--- src/rtl/cache_axi_pkg.sv ---
// Shared definitions for the cache-pipeline-to-AXI bridge.
// - Request codes driven by the cache pipeline arbiter.
// - Bridge FSM state encoding.
// - AXI burst-type constant and ID width.
// - Helpers that classify request codes as loads or stores.
package cache_axi_pkg;

  typedef enum logic [2:0] {
    ReqNone       = 3'd0,
    ReqLoadBlock  = 3'd1,
    ReqLoadWord   = 3'd2,
    ReqWriteBlock = 3'd3,
    ReqWriteWord  = 3'd4
  } req_e;

  typedef enum logic [2:0] {
    StIdle = 3'd0,
    StAr   = 3'd1,
    StR    = 3'd2,
    StWr   = 3'd3,
    StB    = 3'd4,
    StDone = 3'd5
  } state_e;

  localparam int unsigned AxiIdWidth   = 4;
  localparam logic [1:0]  AxiBurstIncr = 2'b01;

  function automatic logic is_load(input logic [2:0] code);
    return (code == ReqLoadBlock) || (code == ReqLoadWord);
  endfunction

  function automatic logic is_store(input logic [2:0] code);
    return (code == ReqWriteBlock) || (code == ReqWriteWord);
  endfunction

endpackage

--- src/rtl/cache_axi_wbeat.sv ---
// Write-data beat source for the bridge. Holds the store payload captured at
// request accept and presents wdata/wstrb/wlast for the current beat index.
// Ports:
//   clk, rstn     clock, synchronous active-low reset
//   load_i        capture payload (request accept cycle)
//   block_i       captured request is a block store
//   wblock_i      block payload, word 0 in the low bits
//   wword_i       single-word payload (lane positioned)
//   wstrb_i       single-word byte strobe
//   beat_i        current W beat index
//   wdata_o       AXI WDATA for the current beat
//   wstrb_o       AXI WSTRB for the current beat
//   wlast_o       AXI WLAST for the current beat
module cache_axi_wbeat #(
  parameter int unsigned DATA_WIDTH  = 32,
  parameter int unsigned BLOCK_WORDS = 4,
  parameter int unsigned BEAT_WIDTH  = 2
) (
  input  logic                              clk,
  input  logic                              rstn,
  input  logic                              load_i,
  input  logic                              block_i,
  input  logic [BLOCK_WORDS*DATA_WIDTH-1:0] wblock_i,
  input  logic [DATA_WIDTH-1:0]             wword_i,
  input  logic [DATA_WIDTH/8-1:0]           wstrb_i,
  input  logic [BEAT_WIDTH-1:0]             beat_i,
  output logic [DATA_WIDTH-1:0]             wdata_o,
  output logic [DATA_WIDTH/8-1:0]           wstrb_o,
  output logic                              wlast_o
);

  logic                              block_q;
  logic [BLOCK_WORDS*DATA_WIDTH-1:0] wblock_q;
  logic [DATA_WIDTH-1:0]             wword_q;
  logic [DATA_WIDTH/8-1:0]           wstrb_q;

  always_ff @(posedge clk) begin
    if (!rstn) begin
      block_q  <= 1'b0;
      wblock_q <= '0;
      wword_q  <= '0;
      wstrb_q  <= '0;
    end else if (load_i) begin
      block_q  <= block_i;
      wblock_q <= wblock_i;
      wword_q  <= wword_i;
      wstrb_q  <= wstrb_i;
    end
  end

  // Outputs depend only on captured payload and beat index, so they stay
  // stable while the slave stalls W (beat only advances on a handshake).
  always_comb begin
    if (block_q) begin
      wdata_o = wblock_q[int'(beat_i)*DATA_WIDTH +: DATA_WIDTH];
      wstrb_o = '1;
      wlast_o = (beat_i == BEAT_WIDTH'(BLOCK_WORDS - 1));
    end else begin
      wdata_o = wword_q;
      wstrb_o = wstrb_q;
      wlast_o = 1'b1;
    end
  end

endmodule

--- src/rtl/cache_axi_bridge.sv ---
// Cache-pipeline-to-AXI4 bridge, one outstanding transaction.
// Accepts block/word loads and stores from the cache pipeline, runs each as
// an AXI4 INCR burst (block) or single beat (word), and returns load data
// plus a one-cycle task_finish_o pulse.
// Ports:
//   clk, rstn                  clock, synchronous active-low reset
//   req_i/ad_i                 request code and transfer address
//   wblock_i/wword_i/wword_en_i  store payloads and word strobe
//   rword_en_i                 ARSIZE for word loads
//   ready_o                    request accepted this cycle
//   task_finish_o              completion pulse
//   rblock_o/rword_o           load results, held until the next load
//   ar*/r*/aw*/w*/b*           AXI4 master channels
module cache_axi_bridge
  import cache_axi_pkg::*;
#(
  parameter int unsigned           ADDR_WIDTH  = 32,
  parameter int unsigned           DATA_WIDTH  = 32,
  parameter int unsigned           BLOCK_WORDS = 4,
  parameter logic [AxiIdWidth-1:0] AXI_ID      = '0
) (
  input  logic                              clk,
  input  logic                              rstn,
  // Cache pipeline side
  input  logic [2:0]                        req_i,
  input  logic [ADDR_WIDTH-1:0]             ad_i,
  input  logic [BLOCK_WORDS*DATA_WIDTH-1:0] wblock_i,
  input  logic [DATA_WIDTH-1:0]             wword_i,
  input  logic [DATA_WIDTH/8-1:0]           wword_en_i,
  input  logic [2:0]                        rword_en_i,
  output logic                              ready_o,
  output logic                              task_finish_o,
  output logic [BLOCK_WORDS*DATA_WIDTH-1:0] rblock_o,
  output logic [DATA_WIDTH-1:0]             rword_o,
  // AR channel
  output logic [AxiIdWidth-1:0]             arid_o,
  output logic [ADDR_WIDTH-1:0]             araddr_o,
  output logic [7:0]                        arlen_o,
  output logic [2:0]                        arsize_o,
  output logic [1:0]                        arburst_o,
  output logic                              arvalid_o,
  input  logic                              arready_i,
  // R channel
  input  logic [DATA_WIDTH-1:0]             rdata_i,
  input  logic [1:0]                        rresp_i,
  input  logic                              rlast_i,
  input  logic                              rvalid_i,
  output logic                              rready_o,
  // AW channel
  output logic [AxiIdWidth-1:0]             awid_o,
  output logic [ADDR_WIDTH-1:0]             awaddr_o,
  output logic [7:0]                        awlen_o,
  output logic [2:0]                        awsize_o,
  output logic [1:0]                        awburst_o,
  output logic                              awvalid_o,
  input  logic                              awready_i,
  // W channel
  output logic [DATA_WIDTH-1:0]             wdata_o,
  output logic [DATA_WIDTH/8-1:0]           wstrb_o,
  output logic                              wlast_o,
  output logic                              wvalid_o,
  input  logic                              wready_i,
  // B channel
  input  logic [1:0]                        bresp_i,
  input  logic                              bvalid_i,
  output logic                              bready_o
);

  localparam int unsigned BeatW    = (BLOCK_WORDS > 1) ? $clog2(BLOCK_WORDS) : 1;
  localparam logic [2:0]  SizeWord = 3'($clog2(DATA_WIDTH / 8));
  localparam logic [7:0]  LenBlock = 8'(BLOCK_WORDS - 1);

  state_e                            state_q, state_d;
  logic [2:0]                        req_q, req_d;
  logic [ADDR_WIDTH-1:0]             ad_q, ad_d;
  logic [2:0]                        rword_en_q, rword_en_d;
  logic [BeatW-1:0]                  beat_q, beat_d;
  logic                              aw_done_q, aw_done_d;
  logic                              w_done_q, w_done_d;
  logic [BLOCK_WORDS*DATA_WIDTH-1:0] rblock_q, rblock_d;
  logic [DATA_WIDTH-1:0]             rword_q, rword_d;

  logic accept;
  logic aw_fin, w_fin;
  logic wlast_beat;

  // Response codes carry no information this bridge acts on.
  logic unused_resp;
  assign unused_resp = ^{rresp_i, bresp_i};

  cache_axi_wbeat #(
    .DATA_WIDTH (DATA_WIDTH),
    .BLOCK_WORDS(BLOCK_WORDS),
    .BEAT_WIDTH (BeatW)
  ) u_wbeat (
    .clk     (clk),
    .rstn    (rstn),
    .load_i  (accept),
    .block_i (req_i == ReqWriteBlock),
    .wblock_i(wblock_i),
    .wword_i (wword_i),
    .wstrb_i (wword_en_i),
    .beat_i  (beat_q),
    .wdata_o (wdata_o),
    .wstrb_o (wstrb_o),
    .wlast_o (wlast_beat)
  );

  always_ff @(posedge clk) begin
    if (!rstn) begin
      state_q    <= StIdle;
      req_q      <= 3'd0;
      ad_q       <= '0;
      rword_en_q <= 3'd0;
      beat_q     <= '0;
      aw_done_q  <= 1'b0;
      w_done_q   <= 1'b0;
      rblock_q   <= '0;
      rword_q    <= '0;
    end else begin
      state_q    <= state_d;
      req_q      <= req_d;
      ad_q       <= ad_d;
      rword_en_q <= rword_en_d;
      beat_q     <= beat_d;
      aw_done_q  <= aw_done_d;
      w_done_q   <= w_done_d;
      rblock_q   <= rblock_d;
      rword_q    <= rword_d;
    end
  end

  always_comb begin
    state_d    = state_q;
    req_d      = req_q;
    ad_d       = ad_q;
    rword_en_d = rword_en_q;
    beat_d     = beat_q;
    aw_done_d  = aw_done_q;
    w_done_d   = w_done_q;
    rblock_d   = rblock_q;
    rword_d    = rword_q;
    accept     = 1'b0;
    aw_fin     = 1'b0;
    w_fin      = 1'b0;

    unique case (state_q)
      StIdle: begin
        if (req_i != ReqNone) begin
          accept     = 1'b1;
          req_d      = req_i;
          ad_d       = ad_i;
          rword_en_d = rword_en_i;
          beat_d     = '0;
          aw_done_d  = 1'b0;
          w_done_d   = 1'b0;
          if (is_load(req_i)) begin
            state_d = StAr;
          end else if (is_store(req_i)) begin
            state_d = StWr;
          end else begin
            // Undefined codes complete without touching the bus so the
            // pipeline never deadlocks waiting for a finish pulse.
            state_d = StDone;
          end
        end
      end

      StAr: begin
        if (arready_i) begin
          state_d = StR;
        end
      end

      StR: begin
        if (rvalid_i) begin
          if (req_q == ReqLoadBlock) begin
            rblock_d[int'(beat_q)*DATA_WIDTH +: DATA_WIDTH] = rdata_i;
            beat_d = beat_q + BeatW'(1);
          end else begin
            rword_d = rdata_i;
          end
          if (rlast_i) begin
            state_d = StDone;
          end
        end
      end

      StWr: begin
        // AW and W progress independently; done flags remember whichever
        // side finished first.
        aw_fin = aw_done_q | awready_i;
        w_fin  = w_done_q;
        if (!w_done_q && wready_i) begin
          if (wlast_beat) begin
            w_fin = 1'b1;
          end else begin
            beat_d = beat_q + BeatW'(1);
          end
        end
        aw_done_d = aw_fin;
        w_done_d  = w_fin;
        if (aw_fin && w_fin) begin
          state_d = StB;
        end
      end

      StB: begin
        if (bvalid_i) begin
          state_d = StDone;
        end
      end

      StDone: begin
        state_d = StIdle;
      end

      default: begin
        state_d = StIdle;
      end
    endcase
  end

  assign ready_o       = accept;
  assign task_finish_o = (state_q == StDone);
  assign rblock_o      = rblock_q;
  assign rword_o       = rword_q;

  assign arid_o    = AXI_ID;
  assign araddr_o  = ad_q;
  assign arlen_o   = (req_q == ReqLoadBlock) ? LenBlock : 8'd0;
  assign arsize_o  = (req_q == ReqLoadBlock) ? SizeWord : rword_en_q;
  assign arburst_o = AxiBurstIncr;
  assign arvalid_o = (state_q == StAr);
  assign rready_o  = (state_q == StR);

  assign awid_o    = AXI_ID;
  assign awaddr_o  = ad_q;
  assign awlen_o   = (req_q == ReqWriteBlock) ? LenBlock : 8'd0;
  assign awsize_o  = is_store(req_q) ? SizeWord : 3'd0;
  assign awburst_o = AxiBurstIncr;
  assign awvalid_o = (state_q == StWr) && !aw_done_q;
  assign wvalid_o  = (state_q == StWr) && !w_done_q;
  assign wlast_o   = wlast_beat;
  assign bready_o  = (state_q == StB);

endmodule

--- config.mk ---
export PLATFORM = ihp-sg13g2
export DESIGN_NAME = cache_axi_bridge
export DESIGN_NICKNAME = d
export VERILOG_FILES = /design/src/rtl/cache_axi_pkg.sv /design/src/rtl/cache_axi_wbeat.sv /design/src/rtl/cache_axi_bridge.sv
export SDC_FILE = /design/constraint.sdc
export NUM_CORES = 1
export LEC_CHECK = 0
export BUFFER_PORTS_ARGS = -buffer_cell sg13g2_buf_2
export CORE_ASPECT_RATIO = 0.7
export CORE_MARGIN = 22
export CORE_UTILIZATION = 49
export CTS_CLUSTER_SIZE = 5
export DETAILED_ROUTE_END_ITERATION = 12
export GPL_TIMING_DRIVEN = 0
export PLACE_DENSITY = 0.79
export SYNTH_ARGS = -nofsm -noshare
export SYNTH_HDL_FRONTEND = slang
export SYNTH_HIERARCHICAL = 1
export SYNTH_SLANG_ARGS = --single-unit
--- constraint.sdc ---
create_clock -name clk -period 1.3 [get_ports clk]
set_input_delay 0.13 -clock clk [delete_from_list [all_inputs] [get_ports clk]]
set_output_delay 0.13 -clock clk [all_outputs]
set_load 0.05 [all_outputs]
; Yosys cells after proc, flatten, opt, wreduce, memory -nomap -nowiden
; Cells that the tools add are included.
[word_totals]
reg_bits = 370
in_bits = 246
out_inout_bits = 302
wordCells = 92
[classes]
bitwise_logic = 2
n_reduce_logical = 19
eq_ne = 22
n_shift = 3
add_sub_neg = 2
muxes = 31
[op_table]
columns = cell, count
row1 = $bwmux 128, 1
row2 = $shift 32x34->128 const A, 1
row3 = $shiftx 128x8->32, 1
row4 = $shiftx 32x34->128, 1
row5 = $neg 7->34, 1
row6 = $mux 32, 1
row7 = $mux 3, 9
row8 = $mux 2, 8
row9 = $eq 3x2->1 const B, 5
row10 = $pmux 3 s5, 1
row11 = $ne 2x2->1 const B, 7
row12 = $eq 3x3->1 const B, 4
row13 = $reduce_and 6->1, 2
row14 = $eq 3x1->1 const B, 3
row15 = $mux 1, 7
row16 = $pmux 2 s3, 1
row17 = $reduce_and 3->1, 2
row18 = $reduce_bool 3->1, 2
row19 = $logic_and 1x1->1, 4
row20 = $mux 4, 1
row21 = $ne 2x1->1 const B, 2
row22 = $pmux 1 s2, 2
row23 = $reduce_and 2->1, 2
row24 = $logic_not 3->1, 1
row25 = other kinds (7), 10

; Logic depth before layout (Yosys ltp)
; Gate-level depths: netlist of run 1.
[depth]
ltp_word = 8
mapped_depth = 12
mapped_depth_nobuf = 7

; Hierarchy
; The synthesis of run 1 kept the hierarchy.
[modules_own_cells]
columns = module, cells_each, n_inst, area_each_um2
row1 = cache_axi_bridge, 909, 1, 17523.3
row2 = cache_axi_wbeat, 756, 1, 15934.7

; Least setup slack after synthesis of run 1
; No wires, ideal clock.
[synth_timing]
path_kind = register to register
from = register beat_q[0]
to = register beat_q[0]
setup_ns = 0.117
path_slack_ns = -0.189
t_arrival_ns = 1.373
synth_period_minus_slack_ns = 1.489
path_stages_with_launch = 10
n_path_buf = 2
path_cell_list = dfrbpq_1 > buf_16 > buf_16 > nand2_1 > nand2_1 > or2_1 > o21ai_1 > nand3_1 > mux2_1 > and2_1
[synth_between]
elab_chain_len = 4
[synth_lines]
columns = element, line_no
row1 = "start, declared", cache_axi_bridge.sv:77  ; logic [BeatW-1:0] beat_q, beat_d;
row2 = "start signal, assigned", cache_axi_bridge.sv:125  ; beat_q <= beat_d;
row3 = $eq 2x2->1, cache_axi_wbeat.sv:57  ; wlast_o = (beat_i == BEAT_WIDTH'(BLOCK_WORDS - 1));
row4 = $mux 1, cache_axi_wbeat.sv:54  ; if (block_q) begin
row5 = named net wlast_o, cache_axi_bridge.sv:60  ; output logic wlast_o,
row6 = $ne 2x2->1 (no source line), -
row7 = $reduce_and 6->1 (no source line), -
; The timed path passes the listed nets, and every way through them passes these cells. The select of a mux whose other input is x is not followed.
; A chain may end at the register's enable or synchronous reset.

; Final worst setup path of run 1
[layout_timing]
from = register beat_q[0]
to = register state_q[0]
[layout_between]
elab_chain_len = 8
[layout_lines]
columns = element, line_no
row1 = $eq 2x2->1, cache_axi_wbeat.sv:57
row2 = $mux 1, cache_axi_wbeat.sv:54
row3 = $mux 1, cache_axi_bridge.sv:195  ; if (wlast_beat) begin
row4 = $mux 1, cache_axi_bridge.sv:194  ; if (!w_done_q && wready_i) begin
row5 = $mux 1, cache_axi_bridge.sv:147  ; unique case (state_q)
row6 = $logic_and 1x1->1, cache_axi_bridge.sv:203  ; if (aw_fin && w_fin) begin
row7 = $ne 2x2->1 (no source line), -
row8 = $reduce_and 6->1 (no source line), -
row9 = "end signal, assigned", cache_axi_bridge.sv:111  ; state_q <= StIdle;
row10 = "end signal, assigned", cache_axi_bridge.sv:121  ; state_q <= state_d;
row11 = "end, declared", cache_axi_bridge.sv:73  ; state_e state_q, state_d;
; No other way between the ends. The select of a mux whose other input is x is not followed.

==> results_dict.tcl, run 1 <==
set metrics [dict create \
    routabilityCongestion 0.589 \
    whs_ns 0.0478 \
    path_cells "buf_16, buf_16, buf_8, buf_16, buf_16, nand2_2, nand2_2, buf_2, and2_1, o21ai_1, a22oi_1, buf_1, nand4_1, and4_1" \
    grt_overflow 0 \
    cp_max_fo 8 \
    clock.fmax_ghz 0.614 \
    switching_share_pct 25.3 \
    hpwlAfterDp_um 78300 \
    holdPathEnd "rword_o[14]" \
    min_path_type "input port to register" \
    portBuffers 516 \
    status "finished with violations" \
    first_global_vias 16684 \
    ir_worst_vdd_mv 14.3 \
    p_sw_mw 14.1 \
    path_class "register to register" \
    die_h_um 263 \
    n_antenna_cell 0 \
    initial_core_util_pct 49.8 \
    cp.required_ns 1.50 \
    rsz0062_at_grt "true" \
    die_w_um 356 \
    wirelength_um 110000 \
    skew_ns 0.00875 \
    drtIter0Drc 1182 \
    first_pass_iters 5 \
    die_area_um2 93600 \
    grt_max_degree 17 \
    dp.cells 2688 \
    synth.area.top_cells "dfrbpq_1 (54%), mux2_1 (16%), and2_1 (7.3%)" \
    drv_fanout 1 \
    hold_viol_final 0 \
    yosysTopAreaCell "dfrbpq_1" \
    min_period_over_period_pct 125 \
    startpoint_type "register" \
    syn_avg_cell_area_um2 20.1 \
    slew_violations 0 \
    ys_warn_count 4 \
    crit_family "buffers and inverters" \
    coreArea_um2 67200 \
    synth_most_common_cell "dfrbpq_1" \
    cellPowerDensity_nw_per_um2 1050 \
    avgRoutedWirePerCell_um 37.4 \
    cp-end-kind "register" \
    yosys_most_used_dff "dfrbpq_1" \
    drc_errors 0 \
    crit_buf_inv 7 \
    n_fill_cell 2323 \
    num_rows 57 \
    cpPeakStageDelay_ns 0.21 \
    cts_sinks 370 \
    clockRootBuffer "buf_16" \
    layout-drive-gt1-share_pct 34.4 \
    synth-seq-cells 370 \
    worst_pin_slew_ns 0.386 \
    fin_nets 3189 \
    r2r-end "state_q[0]" \
    r2r_slack_ns -0.33 \
    ios 548 \
    fin_crit_ns 1.63 \
    ys_seq_area_share_pct 54.2 \
    cts_buffers 91 \
    r2r-start "beat_q[0]" \
    yosys-top-cells-count "dfrbpq_1 (370), mux2_1 (295), and2_1 (268), nand2_1 (176), a21oi_1 (105)" \
    viasPerCell 5.75 \
    track_usage_pct 13.8 \
    synth_top_area_share_pct 54.2 \
    tap_cells 0 \
    reg2reg_depth 14 \
    internal-power_mw 41.6 \
    worstHoldPathCells 3 \
    clk_path_buf_depth 3 \
    p_leak_nw 1510 \
    max_slew_margin_pct 84.6 \
    antenna_found_initial 0 \
    hold_start "rdata_i[14]" \
    cts_tree "done" \
    area_delta_synth_final_pct 59.1 \
    antenna_left 0 \
    grt_pass1_wl_um 145000 \
    maxCapViolations 0 \
    htree_num_levels 4 \
    setup_ws_ns -0.329 \
    clk_latency_ns 0.32 \
    routed-via-count 16979 \
    cp_slowest_cell "dfrbpq_2" \
    synth_cell_types 30 \
    power_frac_comb_pct 38.5 \
    violations "fanout limit, setup timing" \
    clkPwrFrac_pct 27.4 \
    cpMostUsedCell "buf_16" \
    tns_ns -41.27 \
    seqPwrFrac_pct 34.0 \
    syn-instance-count 1665 \
    setup_viol 342 \
    fin_cells 2951 \
    cts.clk_slew.worst_paths_ns 0.02 \
    crit_arrival_ns 1.83 \
    syn_area_um2 33500 \
    total_power_mw 55.7 \
]
[sequential cells by signal, summed over array words and instances, names as in the netlist]
signal	flops
araddr_o	32
rword_o	32
beat_q	2
req_q	3
rword_en_q	3
u_wbeat/wword_q	32
rblock_o	128
u_wbeat/wblock_q	128
u_wbeat/wstrb_q	4
aw_done_q	1
w_done_q	1
state_q	3
u_wbeat/block_q	1
[tightest hold or removal path, cell delays in order]
cell     delay, ns
buf_2         0.10
nand2_2       0.05
a21oi_2       0.05
[power by group through the flow]
stage / Clock [mW] / Combinational (mW) / Sequential [mW]
after CTS: 15.2 / 18.6 / 18.9
after global placement: 0 / 13.0 / 18.9
final: 15.3 / 21.4 / 18.9
after detailed placement: 0 / 13.9 / 19.0
after floorplan: 0 / 9.64 / 19.3
after global routing: 15.7 / 22.2 / 19.0
[layout by cell type, fill, tap and decap left out, types with 2 or more instances in the layout]
cell type,instances
nand3_1,5
and2_1,265
tielo,24
dlygate4sd3_1,61
buf_2,501
nand2_1,81
dfrbpq_2,8
inv_1,38
nand2b_1,62
buf_16,226
and4_1,3
nor3_1,2
buf_8,50
o21ai_1,74
dfrbpq_1,362
nor2_2,5
nand2b_2,7
or2_1,7
nor2b_1,8
a22oi_1,37
mux2_1,294
nor2b_2,4
buf_4,51
and2_2,3
buf_1,183
nand2_2,95
a21oi_2,61
nor3_2,2
nor2_1,9
tiehi,372
a21oi_1,44
[through the flow]
| stage | util, % | worst slack, ns | cell area (µm²) |
|---|---|---|---|
| detailed placement | 62.3 | -1.95 | 41900 |
| global route | 79.2 | -0.352 | 53200 |
| finish | 79.2 | -0.329 | 53200 |
| CTS | 75.6 | -0.276 | 50800 |
| floorplan | - | -0.0437 | 36300 |
| global placement | 61.0 | -0.283 | 41000 |
[worst max path at each step]
stage | from | endpoint | cells after the start
6_report | beat_q[0] | state_q[0] | 14
5_1_grt | beat_q[0] | state_q[0] | 14
4_1_cts | state_q[0] | u_wbeat/wblock_q[125] | 14
3_5_place_dp | state_q[0] | u_wbeat/wblock_q[95] | 16
3_3_place_gp | state_q[2] | u_wbeat/wblock_q[91] | 11
2_1_floorplan | state_q[2] | u_wbeat/wblock_q[100] | 11
[cell families (layout without fill, tap and decap cells)]
kind of cell    Yosys count  count (layout)  share of synthesized area (%)
simple gates            560             560                           14.3
flops                   370             370                           54.2
mux                     295             295                           16.0
buf+inv                 219            1112                           9.34
compound gates          218             218                           6.13
other cells               3             396                         0.0651
[layout make-up]
class | instances | area (µm²) | area share, %
sequential | 370 | 18100 | 34.1
multi-input combinational | 1073 | 12900 | 24.3
timing repair buffer | 807 | 11600 | 21.7
clock buffer | 101 | 4430 | 8.32
buffer | 164 | 3040 | 5.71
tie | 396 | 2870 | 5.40
inverter | 40 | 232 | 0.436
[routing by layer]
layer   up-vias  track usage (%)  routed length (µm)
Metal4        2            0.694                6840
Metal1     7973                -                   -
Metal3      790             22.2               46500
Metal5        -                0                  18
Metal2     8214             33.6               56900
[what timing repair did]
action,4_1_cts,5_1_grt
pin swaps,83,84
endpoints found under the hold margin,68,1
setup buffers,58,71
endpoints found under the setup margin,413,407
resized for setup,378,259
hold buffers,60,1
No activity file was read; power rests on OpenSTA's default activity.
==> run 2, diff against run 1 <==
CORE_ASPECT_RATIO = unset   (was 0.7)
==> results_dict.tcl, run 2 (synthesized netlist as in run 1, its figures left out) <==
set metrics [dict create \
    num_rows 68 \
    die_area_um2 93200 \
    cts_sinks 370 \
    routed-via-count 20560 \
    path_class "register to output port" \
    cellPowerDensity_nw_per_um2 1010 \
    coreArea_um2 67100 \
    final_common_cell "buf_2" \
    dp_worst_setup_slack_ns -1.72 \
    first_global_vias 18862 \
    cp.required_ns 1.17 \
    grt_pass1_wl_um 177000 \
    p_leak_nw 1440 \
    fin_crit_ns 1.66 \
    area_delta_synth_final_pct 69.9 \
    n_antenna_cell 0 \
    cp-end-kind "output port" \
    layout-drive-gt1-share_pct 33.4 \
    max_slew_margin_pct 85.7 \
    violations "fanout limit, setup timing" \
    grt_overflow 0 \
    r2r-end "rblock_o[119]" \
    maxCapViolations 0 \
    wl_metal4_um 20300 \
    min_period_over_period_pct 127 \
    min_path_type "input port to register" \
    cp-endpoint "wdata_o[22]" \
    crit_arrival_ns 1.53 \
    setup_ws_ns -0.357 \
    setup_viol 371 \
    portBuffers 516 \
    die_h_um 305 \
    skew_ns 0.00905 \
    initial_core_util_pct 49.9 \
    wirelength_um 138000 \
    tap_cells 0 \
    clk_latency_ns 0.41 \
    ios 548 \
    hold_viol_final 0 \
    cts_buffers 91 \
    wl_metal2_um 65700 \
    status "finished with violations" \
    clockRootBuffer "buf_8" \
    ir_worst_vdd_mv 15.8 \
    clock.fmax_ghz 0.603 \
    cp_max_fo 8 \
    reg2reg_depth 13 \
    fin_cells 3150 \
    die_w_um 305 \
    most-common-layout-cells "buf_2 (502), tiehi (372), dfrbpq_1 (364)" \
    htree_num_levels 4 \
    antenna_found_initial 1 \
    worst_pin_slew_ns 0.359 \
    viasPerCell 6.53 \
    avgRoutedWirePerCell_um 43.7 \
    cp-startpoint "beat_q[0]" \
    rsz0062_at_grt "true" \
    clk_path_buf_depth 3 \
    slew_violations 0 \
    antenna_left 0 \
    routabilityCongestion 0.646 \
    grt_max_degree 17 \
    r2r_slack_ns -0.30 \
    cts_tree "done" \
    drv_fanout 1 \
    startpoint_type "register" \
    metal3WireLength_um 51200 \
    track_usage_pct 17.4 \
    dp.cells 2688 \
    r2r-start "state_q[1]" \
    first_pass_iters 5 \
    place_area_um2 41900 \
    cts.clk_slew.worst_paths_ns 0.02 \
    hpwlAfterDp_um 75500 \
    fin_area_um2 56900 \
    drtIter0Drc 2476 \
    drc_errors 0 \
    fin_nets 3388 \
]
==> run 2: changes by cell type in the layout (fill, tap and decap cells not counted), sizes merged <==
cell,delta
buf,+22
dlygate4sd3,+177
==> run 2: worst max-delay path: stages (launching register included) <==
cell,delay [ns]
dfrbpq_2,0.21
buf_16,0.09
buf_2,0.09
buf_16,0.08
buf_8,0.09
mux2_1,0.18
a22oi_1,0.13
o21ai_1,0.11
buf_4,0.14
==> run 2: worst min-delay path by stage <==
stage	startpoint	to	cells after the start
2_1_floorplan	ad_i[0]	araddr_o[0]	2
3_3_place_gp	rword_en_q[2]	rword_en_q[2]	2
3_5_place_dp	rword_en_q[1]	rword_en_q[1]	2
4_1_cts	arready_i	state_q[2]	4
5_1_grt	rstn	rblock_o[7]	3
6_report	req_i[2]	state_q[2]	4
==> run 2: what timing repair did <==
item,CTS,global route
setup buffers,86,71
hold endpoints to repair,284,0
gates resized for setup,517,191
pin swaps,81,87
hold buffers,238,0
setup endpoints to repair,413,403
==> run 2: area by class of cell <==
cell class | instances | area, µm²
sequential | 370 | 18100
timing repair buffer | 1006 | 15200
buffer | 164 | 3000
fill | 1679 | 10300
clock buffer | 101 | 4410
inverter | 40 | 232
tie | 396 | 2870
multi-input combinational | 1073 | 13000
==> run 2: through the flow <==
step                utilization [%]  power [mW]  setup TNS, ns  hold slack (ns)
floorplan                         -        29.0          -2.88            0.236
global placement               61.1        31.7         -21.07            0.285
detailed placement             62.4        32.6        -292.30            0.295
CTS                            82.2        53.6         -42.29           0.0180
global route                   84.7        58.7         -82.01           0.0716
finish                         84.7        57.7         -56.59            0.107
==> run 2: per-layer routing <==
layer / up-vias / part of all wire [%] / global-route usage, %
Metal5: - / 0.25 / 0
Metal2: 10121 / 48 / 45.4
Metal3: 2029 / 37 / 23.4
Metal1: 8360 / - / -
Metal4: 50 / 15 / 3.54
==> run 2: power by group <==
group	switching (mW)	internal, mW
Combinational	9.75	13.2
Clock	4.81	10.8
Sequential	0.935	18.2
==> run 3, diff against run 2 <==
ABC_AREA = 1   (was unset)
PLACE_DENSITY = unset   (was 0.79)
PLACE_DENSITY_LB_ADDON = 0.12   (was unset)
==> results_dict.tcl, run 3 <==
set metrics [dict create \
    synth_cell_types 25 \
    crit_arrival_ns 1.66 \
    grt_pass1_wl_um 177000 \
    ios 548 \
    hold_start "awready_i" \
    ys_seq_area_share_pct 53.1 \
    wirelength_um 144000 \
    layout-drive-gt1-share_pct 36.6 \
    r2r_slack_ns -0.30 \
    dp_worst_setup_slack_ns -1.27 \
    synth-seq-cells 370 \
    p_leak_nw 1380 \
    routabilityCongestion 0.574 \
    synth_most_common_cell "dfrbpq_1" \
    startpoint_type "register" \
    violations "fanout limit, setup timing" \
    setup_ws_ns -0.485 \
    maxCapViolations 0 \
    cts_buffers 91 \
    fin_crit_ns 1.79 \
    status "finished with violations" \
    path_class "register to output port" \
    cts_tree "done" \
    coreArea_um2 68700 \
    die_h_um 308 \
    syn-instance-count 2199 \
    min_period_over_period_pct 137 \
    hpwlAfterDp_um 80700 \
    total_power_mw 64.7 \
    reg2reg_depth 14 \
    grt_max_degree 17 \
    fin_cells 3740 \
    tns_ns -65.37 \
    portBuffers 516 \
    routed-via-count 23316 \
    n_fill_cell 1736 \
    r2r-end "u_wbeat/wblock_q[117]" \
    clock.fmax_ghz 0.560 \
    viasPerCell 6.23 \
    worstHoldPathCells 4 \
    htree_num_levels 4 \
    num_rows 69 \
    clk_latency_ns 0.42 \
    worst_pin_slew_ns 0.419 \
    drv_fanout 1 \
    first_pass_iters 5 \
    clk_path_buf_depth 3 \
    die_w_um 308 \
    syn_area_um2 34100 \
    yosys-top-cells-count "dfrbpq_1 (370), nand2_1 (305), nor2_1 (247), inv_1 (246), a21oi_1 (240)" \
    setup_viol 394 \
    tap_cells 0 \
    grt_overflow 0 \
    antenna_left 0 \
    holdPathEnd "aw_done_q" \
    drc_errors 0 \
    ys_warn_count 4 \
    synth.area.top_cells "dfrbpq_1 (53%), nand2_1 (6.5%), a21oi_1 (6.4%)" \
    yosysTopAreaCell "dfrbpq_1" \
    ir_worst_vdd_mv 21.7 \
    fin_util_pct 87.4 \
    dp.cells 3252 \
    first_global_vias 20808 \
    min_path_type "input port to register" \
    rsz0062_at_grt "true" \
    cts_sinks 370 \
    synth_top_area_share_pct 53.1 \
    cellPowerDensity_nw_per_um2 1080 \
    slew_violations 0 \
    clockRootBuffer "buf_8" \
    most-common-layout-cells "buf_2 (512), tiehi (372), dfrbpq_1 (363)" \
    avgRoutedWirePerCell_um 38.4 \
    cts.clk_slew.worst_paths_ns 0.02 \
    initial_core_util_pct 49.7 \
    skew_ns 0.00615 \
    die_area_um2 94800 \
    antenna_found_initial 1 \
    final_common_cell "buf_2" \
    cp.required_ns 1.17 \
    max_slew_margin_pct 83.3 \
    drtIter0Drc 2792 \
    cp-end-kind "output port" \
    r2r-start "state_q[1]" \
    track_usage_pct 16.8 \
    yosys_most_used_dff "dfrbpq_1" \
    syn_avg_cell_area_um2 15.5 \
    fin_nets 3970 \
    area_delta_synth_final_pct 75.9 \
    hold_viol_final 0 \
    cp_max_fo 7 \
]
-- run 3: area by class of cell --
class                      count  area (µm²)  area share [%]
timing repair buffer        1055       16200            27.1
antenna                        1        5.44         0.00907
clock buffer                 108        4460            7.42
multi-input combinational   1361       13100            21.8
buffer                       195        3730            6.22
inverter                     254        1520            2.52
tie                          396        2870            4.79
sequential                   370       18100            30.2
-- run 3: critical path, stage by stage (launching register included) --
cell	delay, ns
dfrbpq_2	0.20
buf_16	0.09
buf_16	0.07
buf_16	0.08
buf_1	0.11
nor2_1	0.09
nor2b_1	0.16
nand2_1	0.12
nand2_1	0.07
nand2_1	0.09
nand2_2	0.06
buf_8	0.09
-- run 3: what timing repair did --
action,4_1_cts,5_1_grt
hold buffers,235,0
endpoints found under the setup margin,399,406
setup buffers,109,75
pin swaps,153,126
gates cloned,0,0
endpoints found under the hold margin,363,0
gates resized for setup,631,362
-- run 3: how the worst max path moves through the flow --
stage                    start                   end  slack [ns]  depth (start not counted)
floorplan            beat_q[0]            state_q[1]       -0.18                         11
global placement    state_q[1]  u_wbeat/wblock_q[97]       -0.23                         12
detailed placement  state_q[1]  u_wbeat/wblock_q[97]       -1.27                         16
CTS                  beat_q[0]           wdata_o[24]       -0.30                         11
global route         beat_q[0]            wdata_o[4]       -0.58                         11
finish               beat_q[0]            wdata_o[4]       -0.49                         11
-- run 3: per-layer routing --
metal / share of wire, % / global-route usage (%) / routed length, µm
Metal5: 0.33 / 0 / 468
Metal4: 16 / 3.13 / 22300
Metal2: 49 / 45.3 / 70100
Metal3: 35 / 21.6 / 50700
-- run 3: stage by stage --
step / instance area (µm²) / hold WS [ns]
3_3_place_gp: 41800 / 0.276
6_report: 60000 / 0.0596
4_1_cts: 57200 / 0.00270
5_1_grt: 60000 / 0.0244
3_5_place_dp: 42900 / 0.278
2_1_floorplan: 37100 / 0.229
-- run 3: logic make-up (layout without fill, tap and decap cells) --
family                 Yosys count  after routing  synth area share, %
and+or+nand+nor                884            884                 21.9
AOI/OAI and AO/OA              477            477                 12.7
buffers and inverters          465           1612                 12.3
DFF                            370            370                 53.1
other                            3            397               0.0638
-- run 3: where the power goes --
part	internal (mW)	switching (mW)	total (mW)
clock network	10.8	4.73	15.6
registers	19.3	1.15	20.5
logic	14.3	14.4	28.7
total	44.5	20.3	64.7
